## src/rtl/fifo_arb_pkg.sv

```systemverilog
// rtl/fifo_arb_pkg.sv - shared types and helpers for the FIFO write-port arbiter
package fifo_arb_pkg;

  typedef enum logic {
    IDLE  = 1'b0,
    GRANT = 1'b1
  } arb_state_t;

  // Requester id width; a single bit is kept even for tiny requester counts.
  function automatic int id_width(input int n);
    return (n < 2) ? 1 : $clog2(n);
  endfunction

endpackage

```

## src/rtl/fifo_rr_wr_arbiter_rr_picker.sv

```systemverilog
// rtl/fifo_rr_wr_arbiter_rr_picker.sv - combinational rotating-priority encoder
module rr_picker #(
  parameter int N   = 4,
  parameter int IDW = 2
) (
  input  logic [N-1:0]   req,
  input  logic [IDW-1:0] start,
  output logic           found,
  output logic [IDW-1:0] idx
);

  // Scan start, start+1, ... wrapping by subtraction so N need not be a power of 2.
  always_comb begin
    found = 1'b0;
    idx   = '0;
    for (int i = 0; i < N; i++) begin
      int c;
      c = int'(start) + i;
      if (c >= N) c = c - N;
      if (!found && req[c]) begin
        found = 1'b1;
        idx   = c[IDW-1:0];
      end
    end
  end

endmodule

```

## src/rtl/fifo_rr_wr_arbiter.sv

```systemverilog
// rtl/fifo_rr_wr_arbiter.sv - round-robin bounded-burst arbiter feeding one FIFO write port
module fifo_rr_wr_arbiter
  import fifo_arb_pkg::*;
#(
  parameter int NUM_REQ   = 4,
  parameter int WIDTH     = 8,
  parameter int BURST_MAX = 4,
  localparam int IDW      = id_width(NUM_REQ)
) (
  input  logic                 i_clk,
  input  logic                 i_rst_n,
  input  logic [NUM_REQ-1:0]   i_req_valid,
  input  logic [WIDTH-1:0]     i_req_data [NUM_REQ],
  output logic [NUM_REQ-1:0]   o_req_ready,
  output logic                 o_fifo_wr_en,
  output logic [IDW+WIDTH-1:0] o_fifo_data,
  input  logic                 i_fifo_full,
  output logic [IDW-1:0]       o_grant_id,
  output logic                 o_busy
);

  localparam int CW = $clog2(BURST_MAX + 1);

  arb_state_t     state, state_nxt;
  logic [IDW-1:0] rr_ptr, rr_ptr_nxt;
  logic [IDW-1:0] owner, owner_nxt;
  logic [CW-1:0]  burst_cnt, burst_cnt_nxt;

  logic           in_grant, valid_g, beat, release_g, pick_found;
  logic [IDW-1:0] owner_inc, pick_start, pick_idx;

  always_comb begin
    in_grant   = (state == GRANT);
    owner_inc  = (owner == IDW'(NUM_REQ - 1)) ? '0 : owner + IDW'(1);
    valid_g    = i_req_valid[owner];
    beat       = in_grant & valid_g & ~i_fifo_full;
    release_g  = in_grant & ((beat & (burst_cnt == CW'(BURST_MAX - 1))) | ~valid_g);
    pick_start = in_grant ? owner_inc : rr_ptr;
  end

  rr_picker #(
    .N   (NUM_REQ),
    .IDW (IDW)
  ) u_picker (
    .req   (i_req_valid),
    .start (pick_start),
    .found (pick_found),
    .idx   (pick_idx)
  );

  always_comb begin
    state_nxt     = state;
    rr_ptr_nxt    = rr_ptr;
    owner_nxt     = owner;
    burst_cnt_nxt = burst_cnt;
    case (state)
      IDLE: begin
        if (pick_found) begin
          state_nxt     = GRANT;
          owner_nxt     = pick_idx;
          burst_cnt_nxt = '0;
        end
      end
      GRANT: begin
        if (release_g) begin
          // Same-cycle re-arbitration gives back-to-back grants with no bubble.
          rr_ptr_nxt    = owner_inc;
          burst_cnt_nxt = '0;
          if (pick_found) owner_nxt = pick_idx;
          else            state_nxt = IDLE;
        end else if (beat) begin
          burst_cnt_nxt = burst_cnt + CW'(1);
        end
      end
      default: state_nxt = IDLE;
    endcase
  end

  always_ff @(posedge i_clk or negedge i_rst_n) begin
    if (!i_rst_n) begin
      state     <= IDLE;
      rr_ptr    <= '0;
      owner     <= '0;
      burst_cnt <= '0;
    end else begin
      state     <= state_nxt;
      rr_ptr    <= rr_ptr_nxt;
      owner     <= owner_nxt;
      burst_cnt <= burst_cnt_nxt;
    end
  end

  always_comb begin
    o_req_ready = '0;
    if (in_grant) o_req_ready[owner] = ~i_fifo_full;
    o_fifo_wr_en = beat;
    o_fifo_data  = in_grant ? {owner, i_req_data[owner]} : '0;
    o_grant_id   = in_grant ? owner : '0;
    o_busy       = in_grant;
  end

endmodule

```

## config.mk

```make
export PLATFORM = ihp-sg13g2
export DESIGN_NAME = fifo_rr_wr_arbiter
export DESIGN_NICKNAME = d
export VERILOG_FILES = /design/src/rtl/fifo_arb_pkg.sv /design/src/rtl/fifo_rr_wr_arbiter_rr_picker.sv /design/src/rtl/fifo_rr_wr_arbiter.sv
export SDC_FILE = /design/constraint.sdc
export NUM_CORES = 1
export LEC_CHECK = 0
export BUFFER_PORTS_ARGS = -buffer_cell sg13g2_buf_2
export CORE_AREA = 18 18 81 84
export CTS_BUF_LIST = sg13g2_buf_4 sg13g2_buf_8
export DETAILED_ROUTE_END_ITERATION = 7
export DIE_AREA = 0 0 99 102
export PLACE_DENSITY = 0.7
export SETUP_SLACK_MARGIN = 0.4
export SLEW_MARGIN = 20
export SYNTH_ARGS = -nofsm -noshare
export SYNTH_HDL_FRONTEND = slang
export SYNTH_SLANG_ARGS = --single-unit
```

## constraint.sdc

```tcl
create_clock -name i_clk -period 2.7 [get_ports i_clk]
set_clock_uncertainty 0.15 [all_clocks]
set_input_delay 0.27 -clock i_clk [delete_from_list [all_inputs] [get_ports i_clk]]
set_output_delay 0.27 -clock i_clk [all_outputs]
set_load 0.03 [all_outputs]
```

* Yosys cells after proc, flatten, opt, wreduce, memory -nomap -nowiden
Index checks and enable logic that the tools add are counted.
** Storage, ports and cells
- Register bits :: 8
- Latch bits :: 0
- RAM bits :: 0
- Bits in read-only memories :: 0
- Input bits :: 39
- Output and inout port bits :: 18
- Word-level logic and storage cells :: 94
- Memories :: 0
** Cells by class
- $add $sub $neg :: 9
- Multiply operators :: 0
- Divide/modulo/power cells :: 0
- Order comparisons :: 11
- Equal/unequal tests :: 5
- Shift-type cells :: 0
- Multiplexer cells :: 46
- Bitwise operators :: 10
- Reduce and logical (&&, ||, !) cells :: 9
** Operator list (number)
- $lt A32 B4 Y1 const B :: 4
- $mux W32 :: 4
- $ge A32 B4 Y1 const B :: 3
- $sub A32 B4 Y32 const B :: 3
- $mux W2 :: 9
- $bmux W8 S2 :: 1
- $mux W1 :: 16
- $mux W8 :: 2
- $bmux W1 S2 :: 5
- $mux W10 :: 1
- $mux W3 :: 3
- $add A2 B2 Y3 const B :: 2
- $pmux W3 S2 :: 1
- $and A1 B1 Y1 :: 4
- $and A4 B4 Y4 :: 1
- $logic_and A1 B1 Y1 :: 4
- $mux W4 :: 1
- $pmux W2 S2 :: 1
- $reduce_and A2 Y1 :: 2
- $sub A2 B3 Y4 const B :: 1
- $add A2 B1 Y3 const B :: 1
- $add A3 B1 Y3 const B :: 1
- $eq A3 B2 Y1 const B :: 1
- $ge A2 B3 Y1 const B :: 1
- 14 further kinds :: 18

* Depth between registers and ports, before layout
Gate-level depths: netlist of the first run.
- Depth in word-level cells :: 21
- Gate-level depth with buffers :: 6

* Cells and area by module
From an unflattened synthesis of the first run, not the netlist that was laid out.
** Unflattened totals
- Cells, all modules :: 104
- Area, all modules :: 1571.3 µm²
** By module, submodules not included
- fifo_rr_wr_arbiter :: instances 1, cells each 90, area an instance 1435.2 µm²
- rr_picker :: instances 1, cells each 14, area an instance 136.1 µm²

* Least setup slack after synthesis of the first run
No wires, ideal clock.
- Path type :: register -> output
- Start point :: reg state (netlist: o_busy)
- End point :: out o_req_ready[0]
- Arrival :: 1066 ps
- Path slack :: 1214 ps
- Stages on the path, launching flop included :: 5
- Buffers on the path :: 2
- Cells stage by stage :: dfrbpq_1 buf_1 buf_1 nand2b_1 nor3_1
** Between the ends
- Longest elaborated chain between the ends :: 1
** RTL lines
- start: declaration :: line fifo_rr_wr_arbiter.sv:24 : arb_state_t state, state_nxt;
- start signal: assignment :: line fifo_rr_wr_arbiter.sv:86 : state <= state_nxt;
- $mux W4 :: line fifo_rr_wr_arbiter.sv:95 : if (in_grant) o_req_ready[owner] = ~i_fifo_full;
- end: declaration :: line fifo_rr_wr_arbiter.sv:14 : output logic [NUM_REQ-1:0] o_req_ready,
No other way between the ends.

* Worst setup path after layout of the first run
- Start point :: reg owner[0]
- End point :: out o_fifo_data[5]
** Between the ends
- Longest elaborated chain between the ends :: 5
** RTL lines
- start: declaration :: line fifo_rr_wr_arbiter.sv:26 : logic [IDW-1:0] owner, owner_nxt;
- start signal: assignment :: line fifo_rr_wr_arbiter.sv:88 : owner <= owner_nxt;
- $not A2 Y3 (not written as such) :: line fifo_rr_wr_arbiter.sv:97 : o_fifo_data = in_grant ? {owner, i_req_data[owner]} : '0;
- $bmux W8 S2 :: line fifo_rr_wr_arbiter.sv:97
- $mux W8 (not written as such) (2 in series) :: line fifo_rr_wr_arbiter.sv:97
- $mux W10 :: line fifo_rr_wr_arbiter.sv:97
- end: declaration :: line fifo_rr_wr_arbiter.sv:16 : output logic [IDW+WIDTH-1:0] o_fifo_data,
No other way between the ends. The select of a mux whose other input is x is not followed.

==> reports/results.ini, run 1 <==
[layout]
antenna_cells=0
fill_cells=252
layout-area-overhead-vs-synth_pct=31.7
final_cells=156
final_layout_size_suffix_gt1_share_pct=37.8
fin_util_pct=50.6
final_common_cell=buf_2
final_cell_mix=buf_2, and2_1, mux4_1
fin_nets=197

[synthesis]
synth_cells=98
yosysWarnings=1
syn-num-nets=137
synth_ff_type=dfrbpq_1
synth_area_um2=1540
seq_area_frac_synth_pct=25.4
avgSynthCellArea_um2=15.7
ys_seq_elements=8
ys_types=27

[drt]
dr.pass1.iters=4
wl_per_cell_um=26.8
metal4WireLength_um=80
drt-vias-per-instance=5.51
wirelength_mm=4.19
metal3_length_mm=1.51
dr.first_iter.drc_count=32
vias=860
drcViolationCount=0
wl_metal2_mm=2.60
drtAntennaViolNets=0

[setup_path]
critPathSlowestCell=buf_1
crit_path_start_kind=flop
crit_path_end_kind=output port
crit_path_max_incr_delay_ps=310
critical_path_buf_inv_count=2
rr_startpoint=owner[0]
path_cells=buf_1, mux4_1, and2_1, buf_2
critPathLaunch=owner[0]
crit_required_ps=2280
arrival_ps=1210
crit_family=buffers and inverters
critPathMaxFanout=8
worstSetupPathType=reg2out

[grt]
antenna_found_initial=0
grt_pass1_wl_mm=6.34
grt_max_degree=9
grtUsageTotal_pct=5.76
gr-total-overflow=0
first_global_vias=909

[timing]
finalSetupViolCount=0
period_needed_ps=1630
whs_ps=129
worst_pin_slew_ps=337
drv_slew=0
hold_viol=0
finalSetupTns_ps=0
rsz0062_at_grt=false
drv_fanout=0
fin_crit_sh_pct=60.4
slew_headroom_pct=86.6
fmax_mhz=613

[floorplanning]
nWellTaps=0
die_h_um=102
rows=17
core_area_um2=4010
die_area_um2=10100
dieWidth_um=99
io_pins=57
initial_utilization_pct=38.4

[cts]
cts-hold-fix-buffers=0
cts_tree=built
h-tree-depth=1
cts_max_path_buffers=2
root_buffer=buf_4
path_clk_slew_ps=30
postCtsSetupBuffers=0
cts_resized=0
numCtsBuffers=3
cts_sinks=8
clock_latency_ps=160

[job]
maxCapViolCount=0

[placement]
io_buffer_count=56
gp_congestion=0.476
place_inst=153
dpl.hpwl_mm=3.72

[min_path]
min_from=burst_cnt[2]
hp-class=reg2reg

[pwr]
leakagePower_nw=134
peakVddDrop_v=0.00296
power_density_nw_per_um2=447

[run_status]
status=completed

==> worst register-to-register path: stages (launching register included) <==
cell	delay (ps)
dfrbpq_1	230
buf_1	310
mux4_1	240
o21ai_1	80
o21ai_1	130
nor4_1	120
a21o_1	100
==> cells in the mapped netlist, types with 2 or more instances <==
master | count | area, um^2
and2_1 | 10 | 90.7
mux4_1 | 9 | 343
dfrbpq_1 | 8 | 392
nand2b_1 | 7 | 63.5
o21ai_1 | 7 | 63.5
inv_1 | 6 | 32.7
nand2_1 | 6 | 43.5
nor2b_1 | 6 | 54.4
buf_1 | 5 | 36.3
nor2_1 | 5 | 36.3
nor3_1 | 5 | 45.4
a21o_1 | 4 | 50.8
a21oi_1 | 3 | 27.2
and3_1 | 3 | 38.1
mux2_1 | 2 | 36.3
==> per-stage QoR <==
stage	setup WS, ps	cell area [um^2]	power (mW)
after detailed placement	1240	1980	0.842
after floorplan	1210	1540	0.730
after CTS	1070	2030	0.909
after global placement	1280	1980	0.831
after global routing	1010	2030	0.957
final	1070	2030	0.907
==> state kept, by name, indices dropped and copies added, names as in the netlist <==
register and flops:
burst_cnt 3, o_busy 1, owner 2, rr_ptr 2
==> routing by layer <==
layer	track usage (%)	part of all wire [%]	up-vias
Metal5	0	0	-
Metal4	0	1.9	0
Metal3	7.80	36	11
Metal2	16.1	62	368
Metal1	-	-	481
==> layout make-up <==
class,instances,area [um^2],area share (%)
Clock buffer,3,43.5,2.15
Inverter,6,32.7,1.61
Multi-Input combinational cell,76,1000,49.4
Sequential cell,8,392,19.3
Timing Repair Buffer,63,559,27.5
==> cells by family (layout without fill, tap and decap cells) <==
| group | Yosys count | in the layout | share of synthesized area (%) |
|---|---|---|---|
| xor gates and xnor gates | 1 | 1 | 0.942 |
| muxes | 11 | 11 | 24.6 |
| and+or+nand+nor | 48 | 48 | 28.6 |
| buffers and inverters | 14 | 72 | 9.54 |
| DFF | 8 | 8 | 25.4 |
| AOI/OAI and AO/OA | 16 | 16 | 10.8 |
==> power breakdown <==
part | switching, mW | internal [mW]
registers | 0.0293 | 0.218
clock network | 0.0252 | 0.0405
logic | 0.289 | 0.305
==> path summary, 6_finish.rpt <==
kind                       depth (start not counted)             end  slack [ps]
max                                                4  o_fifo_data[5]        1070
min in group asynchronous                          1    burst_cnt[2]         210
min                                                1    burst_cnt[2]         130
min reg2reg                                        1    burst_cnt[2]         130
max reg2reg                                        6        owner[0]        1230
max in group asynchronous                          1          o_busy        2170
No activity file was read; power rests on OpenSTA's default activity.
==> run 2: changes to the inputs <==
- clock period: 2.7 -> 1.6 ns (I/O delays scaled with it)
==> run 2 against run 1 <==
- final cell count up 6.4%
- combinational power up 110%
- via count up 8.1%
- critical path depth unchanged
- critical path type unchanged
- largest power group unchanged
==> reports/results.ini, run 2 (synthesized netlist as in run 1, its figures left out) <==
[run_status]
status=completed

[layout]
final_cell_mix=buf_2, buf_4, mux4_1, and2_1, buf_8
largestRegisters=burst_cnt: 3 flops, owner: 2 flops, rr_ptr: 2 flops
largest-register=burst_cnt
fin_nets=206
final_layout_size_suffix_gt1_share_pct=47.6
final_common_cell=buf_2
layout-area-overhead-vs-synth_pct=51.2
largest_register_ffs=3
fill_cells=221
antenna_cells=0

[timing]
fin_crit_sh_pct=76.5
worst_pin_slew_ps=212
fmax_mhz=817
period_needed_ps=1220
drv_slew=0
hold_viol=0
finalSetupTns_ps=0
slew_headroom_pct=91.5
drv_fanout=0
rsz0062_at_grt=true
finalSetupViolCount=0

[pwr]
switching_share_pct=35.3
share_comb_of_total_power_pct=69.3
total_power_mw=1.77
seqPwrFrac_pct=24.2
p_int_mw=1.14
p_sw_mw=0.623
peakVddDrop_v=0.00775
power_density_nw_per_um2=759
clockPowerShare_pct=6.5
leakagePower_nw=126

[setup_path]
arrival_ps=910
critPathLaunch=owner[0]
rr_startpoint=owner[0]
path_cells=buf_8, mux4_1, and2_1, buf_8
crit_end=o_fifo_data[1]
worst-path-stages=4
rrSetupSlack_ps=400
crit_path_end_kind=output port
worstSetupPathType=reg2out
crit_required_ps=1290
rr_worst_depth=5
rr_endpoint=owner[1]
cpMostUsedCell=buf_8
crit_family=flip-flops
critical_path_buf_inv_count=2
critPathSlowestCell=dfrbpq_2
crit_path_start_kind=flop
crit_path_max_incr_delay_ps=230
critPathMaxFanout=6

[placement]
io_buffer_count=56
dpl.hpwl_mm=3.52
gp_congestion=0.508

[drt]
drcViolationCount=0
dr.first_iter.drc_count=51
vias=930
drtAntennaViolNets=0
metal4WireLength_um=37
dr.pass1.iters=4
wl_metal2_mm=2.58
drt-vias-per-instance=5.60
metal3_length_mm=1.67
wirelength_mm=4.28
wl_per_cell_um=25.8

[grt]
gr-total-overflow=0
antenna_found_initial=0
grt_pass1_wl_mm=6.24
grtUsageTotal_pct=5.49
first_global_vias=917
grt_max_degree=9

[job]
maxCapViolCount=0

[cts]
cts_sinks=8
numCtsBuffers=3
root_buffer=buf_4
cts_max_path_buffers=2
clock_latency_ps=160
h-tree-depth=1
path_clk_slew_ps=40
cts_tree=built
cts-hold-fix-buffers=0

[floorplanning]
io_pins=57
die_h_um=102
rows=17
dieWidth_um=99
nWellTaps=0
core_area_um2=4010
initial_utilization_pct=38.4
die_area_um2=10100

[min_path]
min_path_cells=3
hp-class=in2reg

==> run 2: cell count changes in the layout (fill, tap and decap cells not counted), moves of 2 or more <==
cell      delta
nor3_1       -2
buf_8        +8
nor3_2       +2
dfrbpq_2     +3
buf_2        -8
buf_4        +9
dfrbpq_1     -3
==> run 2: timing repair <==
| item | in CTS | in global routing |
|---|---|---|
| endpoints found under the setup margin | 18 | 15 |
| gates resized for setup | 15 | 19 |
| pin swaps | 1 | 5 |
| setup buffers | 4 | 5 |
==> run 2: worst min-delay path by stage <==
stage / startpoint / endpoint / slack, ps
after global routing: i_fifo_full / burst_cnt[0] / 90
after CTS: i_fifo_full / burst_cnt[0] / 80
after global placement: burst_cnt[2] / burst_cnt[2] / 130
final: i_fifo_full / burst_cnt[0] / 80
after floorplan: i_rst_n / burst_cnt[0] / 110
after detailed placement: burst_cnt[2] / burst_cnt[2] / 130
==> run 2: power by group through the flow <==
stage	clock network, mW	logic, mW	registers (mW)
floorplan	0	0.845	0.402
global placement	0	0.982	0.428
detailed placement	0	0.989	0.435
CTS	0.116	1.09	0.428
global route	0.126	1.30	0.439
finish	0.115	1.22	0.428
==> run 2: cell type report <==
type	count	area (um^2)	area share, %
Inverter	6	32.7	1.40
Clock buffer	3	43.5	1.87
Multi-Input combinational cell	76	1050	44.9
Clock inverter	1	5.44	0.234
Timing Repair Buffer	72	806	34.6
Sequential cell	8	397	17.1
==> run 2: routing by layer <==
metal | part of all wire [%] | track usage, %
Metal2 | 60 | 15.0
Metal3 | 39 | 7.66
Metal4 | 0.86 | 0
Metal5 | 0 | 0
==> run 2: metrics by stage <==
step	std cells	util, %	cell area (um^2)	hold slack (ps)	setup slack [ps]
floorplan	98	-	1570	107	430
global placement	153	50.1	2010	126	328
detailed placement	153	50.1	2010	127	286
CTS	161	54.1	2170	83.8	389
global route	166	58.1	2330	87.9	325
finish	166	58.1	2330	83.8	377
==> run 2: worst register-to-register path, stage by stage, from the launching register on <==
cell	delay [ps]
dfrbpq_2	220
buf_8	90
mux4_1	130
o21ai_1	80
o21ai_1	200
mux2_1	210
==> run 3: changes to the inputs <==
- ABC_AREA: unset -> 1
- CORE_AREA: 18 18 81 84 -> unset
- CORE_UTILIZATION: unset -> 41
- DIE_AREA: 0 0 99 102 -> unset
- PLACE_DENSITY: 0.7 -> 0.71
- clock period: 1.6 -> 1.23 ns (I/O delays scaled with it)
==> run 3 against run 2 <==
- the flow now finishes with violations (negative setup slack)
- utilization grew 18 points
- via count grew 43%
- final cell count grew 51%
- global-route usage grew 2.5 points
- synthesized area grew 8.2%
- sequential cell count is the same
- first-iteration DRC count grew 43%
- design area grew 26%
- critical path type is now reg2reg
- largest cell class unchanged
==> reports/results.ini, run 3 <==
[timing]
finalSetupTns_ps=-2350
fin_crit_sh_pct=118
drv_fanout=0
hold_viol=0
worst_pin_slew_ps=160
fin_ws_ps=-219
rsz0062_at_grt=true
slew_headroom_pct=93.6
fmax_mhz=690
whs_ps=39.9
drv_slew=0
finalSetupViolCount=19
period_needed_ps=1450

[setup_path]
rr_worst_depth=13
rr_startpoint=o_busy
worst-path-stages=13
crit_end=owner[1]
crit_family=simple AND/OR/NAND/NOR gates
crit_path_max_incr_delay_ps=200
critPathSlowestCell=dfrbpq_2
critical_path_buf_inv_count=4
crit_required_ps=1130
rrSetupSlack_ps=-220
arrival_ps=1350
critPathMaxFanout=5
crit_path_start_kind=flop
cpMostUsedCell=nand3_1
path_cells=buf_2, nor2_1, inv_1, nand2_2, inv_1, nor2_2, nor2_2, nand3_1, buf_2, nand3_1, nand3_1, nand2_1, nand2_1
critPathLaunch=o_busy
worstSetupPathType=reg2reg
rr_endpoint=owner[1]
crit_path_end_kind=flop

[floorplanning]
die_area_um2=9760
die_h_um=98.8
core_area_um2=3830
dieWidth_um=98.8
initial_utilization_pct=43.5
rows=16
io_pins=57
nWellTaps=0

[cts]
clock_latency_ps=160
cts-hold-fix-buffers=0
cts_max_path_buffers=2
numCtsBuffers=3
path_clk_slew_ps=40
cts_tree=built
cts_sinks=8
h-tree-depth=1
root_buffer=buf_4

[synthesis]
ys_seq_elements=8
avgSynthCellArea_um2=11.0
ys_types=24
synth_ff_type=dfrbpq_1
synth_area_leaders=dfrbpq_1, nand2_1, a22oi_1
yosysWarnings=1
seq_area_frac_synth_pct=23.5
synth_commonest_cells=nand2_1, inv_1, a22oi_1
netlist.area_leader.share_pct=23.5
synth_most_common_cell=nand2_1
synth_area_um2=1670
syn-num-nets=191
synth_cells=152
synth_top_area_cell=dfrbpq_1

[run_status]
status=complete, but fails checks
violations=negative setup slack

[layout]
fin_nets=291
fin_util_pct=76.3
final_layout_size_suffix_gt1_share_pct=53.0
largestRegisters=burst_cnt: 3 flops, owner: 2 flops, rr_ptr: 2 flops
layout-area-overhead-vs-synth_pct=75.4
final_common_cell=buf_2
final_cell_mix=buf_2, buf_1, nand2_1
largest-register=burst_cnt
antenna_cells=0
postLayoutCellArea_um2=2920
largest_register_ffs=3

[drt]
dr.first_iter.drc_count=73
wl_per_cell_um=21.9
drcViolationCount=0
wirelength_mm=5.49
drtAntennaViolNets=0
dr.pass1.iters=4
drt-vias-per-instance=5.29
vias=1329

[grt]
antenna_found_initial=0
grt_pass1_wl_mm=8.43
grt_max_degree=9
grtUsageTotal_pct=8.03
first_global_vias=1310
gr-total-overflow=0

[job]
maxCapViolCount=0

[placement]
gp_congestion=0.643
dpl.hpwl_mm=4.40
dpl_cell_area_um2=2430
io_buffer_count=56

[min_path]
min_path_cells=3
hp-class=in2reg

-- run 3: cell count changes in the layout (fill, tap and decap cells not counted), sizes merged, moves of 3 or more --
cell / delta
nand2: +37
nand2b: -6
and3: -3
nor2b: -3
a21o: -4
nor2: +16
and2: -10
nand3: +9
a21oi: +8
a22oi: +15
inv: +15
mux4: -9
buf: +28
-- run 3: cell type report --
cell class                      count  area [um^2]
Multi-Input combinational cell    118         1200
Clock buffer                        3         43.5
Timing Repair Buffer              100         1140
Fill cell                         186          907
Sequential cell                     8          397
Inverter                           21          142
Clock inverter                      1         5.44
-- run 3: cell families after synthesis --
group	count (synthesis)	synth area share [%]
AO/OA/AOI/OAI	33	19.7
XOR/XNOR	2	1.74
buffers and inverters	26	12.8
flip-flops	8	23.5
AND/OR/NAND/NOR	83	42.2
-- run 3: metal layers --
metal   vias up  global-route usage, %  wire, um
Metal3       42                   13.3      2600
Metal4        0                  0.103       214
Metal5        -                      0         0
Metal1      706                      -         -
Metal2      581                   19.5      2680
-- run 3: worst register-to-register path: cells and delay by family, from the launching register on --
kind	cells	stage delay, ps
DFF	1	200
and+or+nand+nor	9	620
buffers and inverters	4	350
-- run 3: timing repair --
| action | 4_1_cts | 5_1_grt |
|---|---|---|
| pin swaps | 9 | 8 |
| setup buffers | 6 | 3 |
| gates resized for setup | 58 | 11 |
| setup endpoints to repair | 26 | 26 |
-- run 3: worst min path at each step --
stage,from,end,slack (ps)
global route,i_fifo_full,burst_cnt[0],40
CTS,i_fifo_full,burst_cnt[0],40
floorplan,i_rst_n,burst_cnt[0],70
global placement,burst_cnt[2],burst_cnt[2],130
detailed placement,burst_cnt[2],burst_cnt[2],140
finish,i_fifo_full,burst_cnt[0],40
-- run 3: through the flow --
step	setup slack [ps]	cells
after floorplan	-203	152
after global placement	-162	238
after detailed placement	-251	238
after CTS	-169	248
after global routing	-357	251
final	-219	251
Power of run 3 is left out: the tool's default activity adds up to more than one toggle a clock period on the data nets, which glitch-free logic cannot reach.
